File: src/rtl/multicycle_alu_if.sv
// multicycle_alu_if: request/result handshake bundle for multicycle_alu
interface multicycle_alu_if #(parameter int WIDTH = 32);
  logic             inValid;
  logic             inReady;
  logic [3:0]       operation;
  logic [WIDTH-1:0] operand1;
  logic [WIDTH-1:0] operand2;
  logic             outValid;
  logic             outReady;
  logic [WIDTH-1:0] result;
  logic             zeroFlag;
  logic             divByZero;
  logic             illegalOp;
  modport master (
    output inValid, operation, operand1, operand2, outReady,
    input  inReady, outValid, result, zeroFlag, divByZero, illegalOp
  );
  modport slave (
    input  inValid, operation, operand1, operand2, outReady,
    output inReady, outValid, result, zeroFlag, divByZero, illegalOp
  );
endinterface

File: src/rtl/multicycle_alu.sv
// multicycle_alu: handshaked ALU with single-cycle ops plus iterative shift-add multiply and restoring divide
module multicycle_alu #(
  parameter int WIDTH         = 32,
  parameter bit ENABLE_MULDIV = 1'b1
) (
  input logic              clk,
  input logic              rst_n,
  multicycle_alu_if.slave  bus
);
  localparam int SW = $clog2(WIDTH);
  typedef enum logic [1:0] {IDLE, MUL, DIV, DONE} state_t;
  state_t           state, state_n;
  logic [SW-1:0]    cnt, cnt_n, sh;
  logic [WIDTH-1:0] a, a_n, b, b_n, acc, acc_n, res, res_n, alu, mul_acc, rem_new, quo_new;
  logic [WIDTH:0]   sub;
  logic             rem_op, rem_op_n, ld, zf, dz, dz_n, il, il_n, ill, last, is_div;
  assign sh      = bus.operand2[SW-1:0];
  assign is_div  = bus.operation == 4'h3 || bus.operation == 4'hC;
  assign ill     = bus.operation > 4'hC || (!ENABLE_MULDIV && (bus.operation == 4'h2 || is_div));
  assign last    = cnt == SW'(WIDTH - 1);
  assign mul_acc = acc + (b[0] ? a : '0);
  assign sub     = {acc, a[WIDTH-1]} - {1'b0, b};
  assign rem_new = sub[WIDTH] ? {acc[WIDTH-2:0], a[WIDTH-1]} : sub[WIDTH-1:0];
  assign quo_new = {a[WIDTH-2:0], ~sub[WIDTH]};
  assign bus.inReady   = state == IDLE;
  assign bus.outValid  = state == DONE;
  assign bus.result    = res;
  assign bus.zeroFlag  = zf;
  assign bus.divByZero = dz;
  assign bus.illegalOp = il;
  always_comb begin
    case (bus.operation)
      4'h0:    alu = bus.operand1 + bus.operand2;
      4'h1:    alu = bus.operand1 - bus.operand2;
      4'h4:    alu = bus.operand1 << sh;
      4'h5:    alu = bus.operand1 >> sh;
      4'h6:    alu = $signed(bus.operand1) >>> sh;
      4'h7:    alu = bus.operand1 & bus.operand2;
      4'h8:    alu = bus.operand1 | bus.operand2;
      4'h9:    alu = bus.operand1 ^ bus.operand2;
      4'hA:    alu = {{(WIDTH-1){1'b0}}, $signed(bus.operand1) < $signed(bus.operand2)};
      4'hB:    alu = {{(WIDTH-1){1'b0}}, bus.operand1 < bus.operand2};
      default: alu = '0;
    endcase
  end
  always_comb begin
    state_n  = state;
    cnt_n    = cnt;
    a_n      = a;
    b_n      = b;
    acc_n    = acc;
    rem_op_n = rem_op;
    res_n    = res;
    dz_n     = dz;
    il_n     = il;
    ld       = 1'b0;
    case (state)
      IDLE: if (bus.inValid) begin
        a_n      = bus.operand1;
        b_n      = bus.operand2;
        acc_n    = '0;
        cnt_n    = '0;
        rem_op_n = bus.operation == 4'hC;
        dz_n     = 1'b0;
        il_n     = ill;
        if (ill) begin
          state_n = DONE;
          ld      = 1'b1;
          res_n   = '0;
        end else if (bus.operation == 4'h2) begin
          state_n = MUL;
        end else if (is_div) begin
          state_n = bus.operand2 == '0 ? DONE : DIV;
          ld      = bus.operand2 == '0;
          dz_n    = bus.operand2 == '0;
          res_n   = bus.operand2 != '0 ? res : bus.operation == 4'hC ? bus.operand1 : '1;
        end else begin
          state_n = DONE;
          ld      = 1'b1;
          res_n   = alu;
        end
      end
      MUL: begin
        acc_n   = mul_acc;
        a_n     = a << 1;
        b_n     = b >> 1;
        cnt_n   = cnt + 1'b1;
        state_n = last ? DONE : MUL;
        ld      = last;
        res_n   = last ? mul_acc : res;
      end
      DIV: begin
        acc_n   = rem_new;
        a_n     = quo_new;
        cnt_n   = cnt + 1'b1;
        state_n = last ? DONE : DIV;
        ld      = last;
        res_n   = !last ? res : rem_op ? rem_new : quo_new;
      end
      DONE:    state_n = bus.outReady ? IDLE : DONE;
      default: state_n = IDLE;
    endcase
  end
  always_ff @(posedge clk) begin
    if (!rst_n) begin
      state  <= IDLE;
      cnt    <= '0;
      a      <= '0;
      b      <= '0;
      acc    <= '0;
      rem_op <= 1'b0;
      res    <= '0;
      zf     <= 1'b0;
      dz     <= 1'b0;
      il     <= 1'b0;
    end else begin
      state  <= state_n;
      cnt    <= cnt_n;
      a      <= a_n;
      b      <= b_n;
      acc    <= acc_n;
      rem_op <= rem_op_n;
      res    <= res_n;
      zf     <= ld ? res_n == '0 : zf;
      dz     <= dz_n;
      il     <= il_n;
    end
  end
endmodule

File: src/flat_wrapper.sv
// flat-port wrapper written by rule: the top's interface ports become plain ports
module multicycle_alu_flat 
#(
  parameter int WIDTH         = 32,
  parameter bit ENABLE_MULDIV = 1'b1
)
  (clk, rst_n, bus_inValid, bus_operation, bus_operand1, bus_operand2, bus_outReady, bus_inReady, bus_outValid, bus_result, bus_zeroFlag, bus_divByZero, bus_illegalOp);
  multicycle_alu_if #(.WIDTH(WIDTH)) bus_i ();
  input logic clk;
  input logic rst_n;
  input wire logic [$bits(bus_i.inValid)-1:0] bus_inValid;
  input wire logic [$bits(bus_i.operation)-1:0] bus_operation;
  input wire logic [$bits(bus_i.operand1)-1:0] bus_operand1;
  input wire logic [$bits(bus_i.operand2)-1:0] bus_operand2;
  input wire logic [$bits(bus_i.outReady)-1:0] bus_outReady;
  output wire logic [$bits(bus_i.inReady)-1:0] bus_inReady;
  output wire logic [$bits(bus_i.outValid)-1:0] bus_outValid;
  output wire logic [$bits(bus_i.result)-1:0] bus_result;
  output wire logic [$bits(bus_i.zeroFlag)-1:0] bus_zeroFlag;
  output wire logic [$bits(bus_i.divByZero)-1:0] bus_divByZero;
  output wire logic [$bits(bus_i.illegalOp)-1:0] bus_illegalOp;
  assign bus_i.inValid = bus_inValid;
  assign bus_i.operation = bus_operation;
  assign bus_i.operand1 = bus_operand1;
  assign bus_i.operand2 = bus_operand2;
  assign bus_i.outReady = bus_outReady;
  assign bus_inReady = bus_i.inReady;
  assign bus_outValid = bus_i.outValid;
  assign bus_result = bus_i.result;
  assign bus_zeroFlag = bus_i.zeroFlag;
  assign bus_divByZero = bus_i.divByZero;
  assign bus_illegalOp = bus_i.illegalOp;
  multicycle_alu #(.WIDTH(WIDTH), .ENABLE_MULDIV(ENABLE_MULDIV)) u_core (.clk(clk), .rst_n(rst_n), .bus(bus_i));
endmodule
File: config.mk
export PLATFORM = ihp-sg13g2
export DESIGN_NAME = multicycle_alu_flat
export DESIGN_NICKNAME = d
export VERILOG_FILES = /design/src/rtl/multicycle_alu_if.sv /design/src/rtl/multicycle_alu.sv /design/src/flat_wrapper.sv
export SDC_FILE = /design/constraint.sdc
export NUM_CORES = 1
export LEC_CHECK = 0
export ABC_AREA = 1
export BUFFER_PORTS_ARGS = -buffer_cell sg13g2_buf_2
export CAP_MARGIN = 20
export CORE_ASPECT_RATIO = 0.5
export CORE_MARGIN = 20
export CORE_UTILIZATION = 60
export CTS_BUF_LIST = sg13g2_buf_8
export DETAILED_ROUTE_END_ITERATION = 6
export PLACE_DENSITY_LB_ADDON = 0.08
export SYNTH_ARGS = -nofsm -noshare
export SYNTH_HDL_FRONTEND = slang
export SYNTH_SLANG_ARGS = --single-unit
File: constraint.sdc
create_clock -name clk -period 11.5 [get_ports clk]
set_input_delay 3.45 -clock clk [delete_from_list [all_inputs] [get_ports clk]]
set_output_delay 3.45 -clock clk [all_outputs]
set_load 0.005 [all_outputs]
==> results.sh <==
export IMPL_setup_viol=0
export IMPL_rr_startpoint="u_core.b[0]"
export IMPL_power_total_uw=2115
export IMPL_overflow=0
export IMPL_drv_fanout=1
export IMPL_row_count=44
export IMPL_reg2reg_slack_ns=7.31
export IMPL_htreeDepth=5
export IMPL_violations="fanout limit"
export IMPL_cts_resized=0
export IMPL_gp_congestion=0.5935
export IMPL_synth_main_ff_cell="dfrbpq_1"
export IMPL_max_stage_delay_ns=0.23
export IMPL_clkTransAtPathRegs_ns=0.03
export IMPL_core_um2=56920
export IMPL_power_density_nw_per_um2=57.73
export IMPL_worst_path_max_fanout=6
export IMPL_grt_max_degree=17
export IMPL_worst_clock_skew_ns=0.008791
export IMPL_layout_min_cycle_time_ns=6.627
export IMPL_holdPathStages=2
export IMPL_syn_avg_cell_area_um2=10.75
export IMPL_grt_use_total=0.1620
export IMPL_stdcell_count=3541
export IMPL_min_path_type="flop to flop"
export IMPL_taps=0
export IMPL_mostFrequentLayoutCell="nand2_1"
export IMPL_fin_crit_sh=0.5763
export IMPL_dp_worst_setup_slack_ns=4.666
export IMPL_postCtsSetupRepairBufs=0
export IMPL_routed_wl_mm=103.2
export IMPL_drive_gt1_frac=0.1130
export IMPL_slowest_stage="o21ai_1"
export IMPL_routed_via_density=6.437
export IMPL_crit_family="simple AND/OR/NAND/NOR gates"
export IMPL_vias=22790
export IMPL_required_ns=11.68
export IMPL_clock_latency_ns=0.31
export IMPL_regToRegEndpoint="u_core.bus.zeroFlag"
export IMPL_dp_hpwl_mm=88.01
export IMPL_place_inst=3481
export IMPL_hold_start="u_core.cnt[2]"
export IMPL_synthCells=3271
export IMPL_cp_num_buf_inv=2
export IMPL_maxSlewHeadroom=0.7452
export IMPL_min_to="u_core.cnt[2]"
export IMPL_first_pass_iters=5
export IMPL_synthesis_area_um2=35170
export IMPL_boundaryPins=109
export IMPL_final_nets=3604
export IMPL_die_area_um2=80760
export IMPL_final_cell_mix="nand2_1 (513), a21oi_1 (429), nor2_1 (366)"
export IMPL_wire_per_inst_um=29.14
export IMPL_fin_ws_ns=4.873
export IMPL_holdBufCountCts=0
export IMPL_ys_types=37
export IMPL_fin_util=0.6435
export IMPL_dieWidth_um=382.4
export IMPL_cts_root_buf="buf_8"
export IMPL_synth_seq_cells=139
export IMPL_crit_type="primary input to flop"
export IMPL_clock_sinks=139
export IMPL_antennaDiodeCount=0
export IMPL_grt_pass1_vias=22200
export IMPL_drv_cap=0
export IMPL_cts_tree="built"
export IMPL_drcViolationCount=0
export IMPL_port_buffers=108
export IMPL_ant_nets=0
export IMPL_slew_violations=0
export IMPL_worst_setup_path_start_kind="primary input"
export IMPL_reg2reg_depth=42
export IMPL_hold_violations=0
export IMPL_initial_core_util=0.6179
export IMPL_rsz0062_at_grt="no"
export IMPL_grt_first_pass_wirelength_mm=152.3
export IMPL_grt_antenna_before_repair=0
export IMPL_worst_path_most_repeated_cell="nand2_2"
export IMPL_leakage_uw=1.377
export IMPL_peakVddDrop_uv=2773
export IMPL_area_delta_synth_final_pct=4.147
export IMPL_clockBufferDepth=3
export IMPL_cp_data_arrival_time_ns=6.81
export IMPL_fmax_mhz=150.9
export IMPL_ys_warnings_count=1
export IMPL_seq_area_frac_synth=0.1936
export IMPL_worstMarginPinSlew_ns=0.6388
export IMPL_dieHeight_um=211.2
export IMPL_outcome="finished with violations"
export IMPL_final_setup_tns_ns=0
export IMPL_drtIter0Drc=1956
export IMPL_cts_inserted_buffers=49
export IMPL_cp_end_kind="flop"
-- synth_stat cells, drive strengths merged, types with 12 or more instances --
cell type  count  area [um2]
xnor2         46       667.7
a221oi        91        1321
dfrbpq       139        6809
nor3          50       468.1
a22oi         80       867.9
nand2        691        5661
inv          372        2108
mux2          23       417.3
a21o          21       266.7
xor2          15       217.7
nand2b        63       620.5
nor2b         57       520.7
o21ai        291        2640
a21oi        438        4023
nor4          24       261.3
buf          267        3415
nor2         382        2830
nand4         12       130.6
nand3        188        1706
-- layer usage --
metal / routed length (um) / vias up / part of all wire / track usage
Metal1: - / 11320 / - / -
Metal2: 40220 / 10270 / 0.39 / 0.3215
Metal3: 54190 / 1138 / 0.53 / 0.3113
Metal4: 7646 / 70 / 0.074 / 0.01142
Metal5: 1139 / - / 0.011 / 0.003553
-- worst reg2reg max path, delay by kind of cell, from the launching register on --
family	cells	stage delay [ns]
buf+inv	2	0.30
simple gates	37	3.01
compound gates	3	0.48
flops	1	0.31
-- state kept, by name, indices dropped and copies added, names as in the netlist --
register and flops:
u_core.a 32, u_core.acc 32, u_core.b 32, u_core.bus.divByZero 1
u_core.bus.illegalOp 1, u_core.bus.result 32, u_core.bus.zeroFlag 1, u_core.cnt 5
u_core.rem_op 1, u_core.state 2
-- stage by stage --
step                      hold slack, ns  instance area (um2)
final                             0.2987                36630
after global routing              0.3166                36630
after detailed placement          0.2951                35420
after floorplan                   0.2735                36170
after CTS                         0.3031                36630
after global placement            0.2778                35420
-- final cells by class --
cell class              count  area [um2]
fillers                  3403       20290
flip-flops and latches    139        6809
multi-input cells        2492       22830
inverters                 372        2108
tie cells                 139        1009
clock buffers              49        1156
clock inverters            11       59.88
repair buffers            339        2656
-- cells by family (layout without fill, tap and decap cells) --
kind of cell              after synthesis  count (layout)  synth area share
and+or+nand+nor                      1487            1487            0.3528
other                                   1             139         0.0002064
buffers and inverters                 639             771            0.1570
xor gates and xnor gates               61              61           0.02518
AOI/OAI and AO/OA                     921             921            0.2593
DFF                                   139             139            0.1936
muxes                                  23              23           0.01187
-- how the worst max path moves through the flow --
stage	to	slack, ns	start	depth (start not counted)
2_1_floorplan	u_core.bus.zeroFlag	5.35	bus_operand2[1]	40
3_5_place_dp	u_core.bus.zeroFlag	4.67	bus_operand2[1]	43
6_report	u_core.bus.zeroFlag	4.87	bus_operand2[1]	40
4_1_cts	u_core.bus.zeroFlag	4.99	bus_operand2[1]	43
3_3_place_gp	u_core.bus.zeroFlag	4.70	bus_operand2[1]	40
5_1_grt	u_core.bus.zeroFlag	4.59	bus_operand2[1]	43
-- where the power goes --
part	internal [uW]	total [uW]	switching [uW]
sequential	746	792	45.9
clock	314	490	175
combinational	258	832	573
Power figures use the tool's default switching activity.
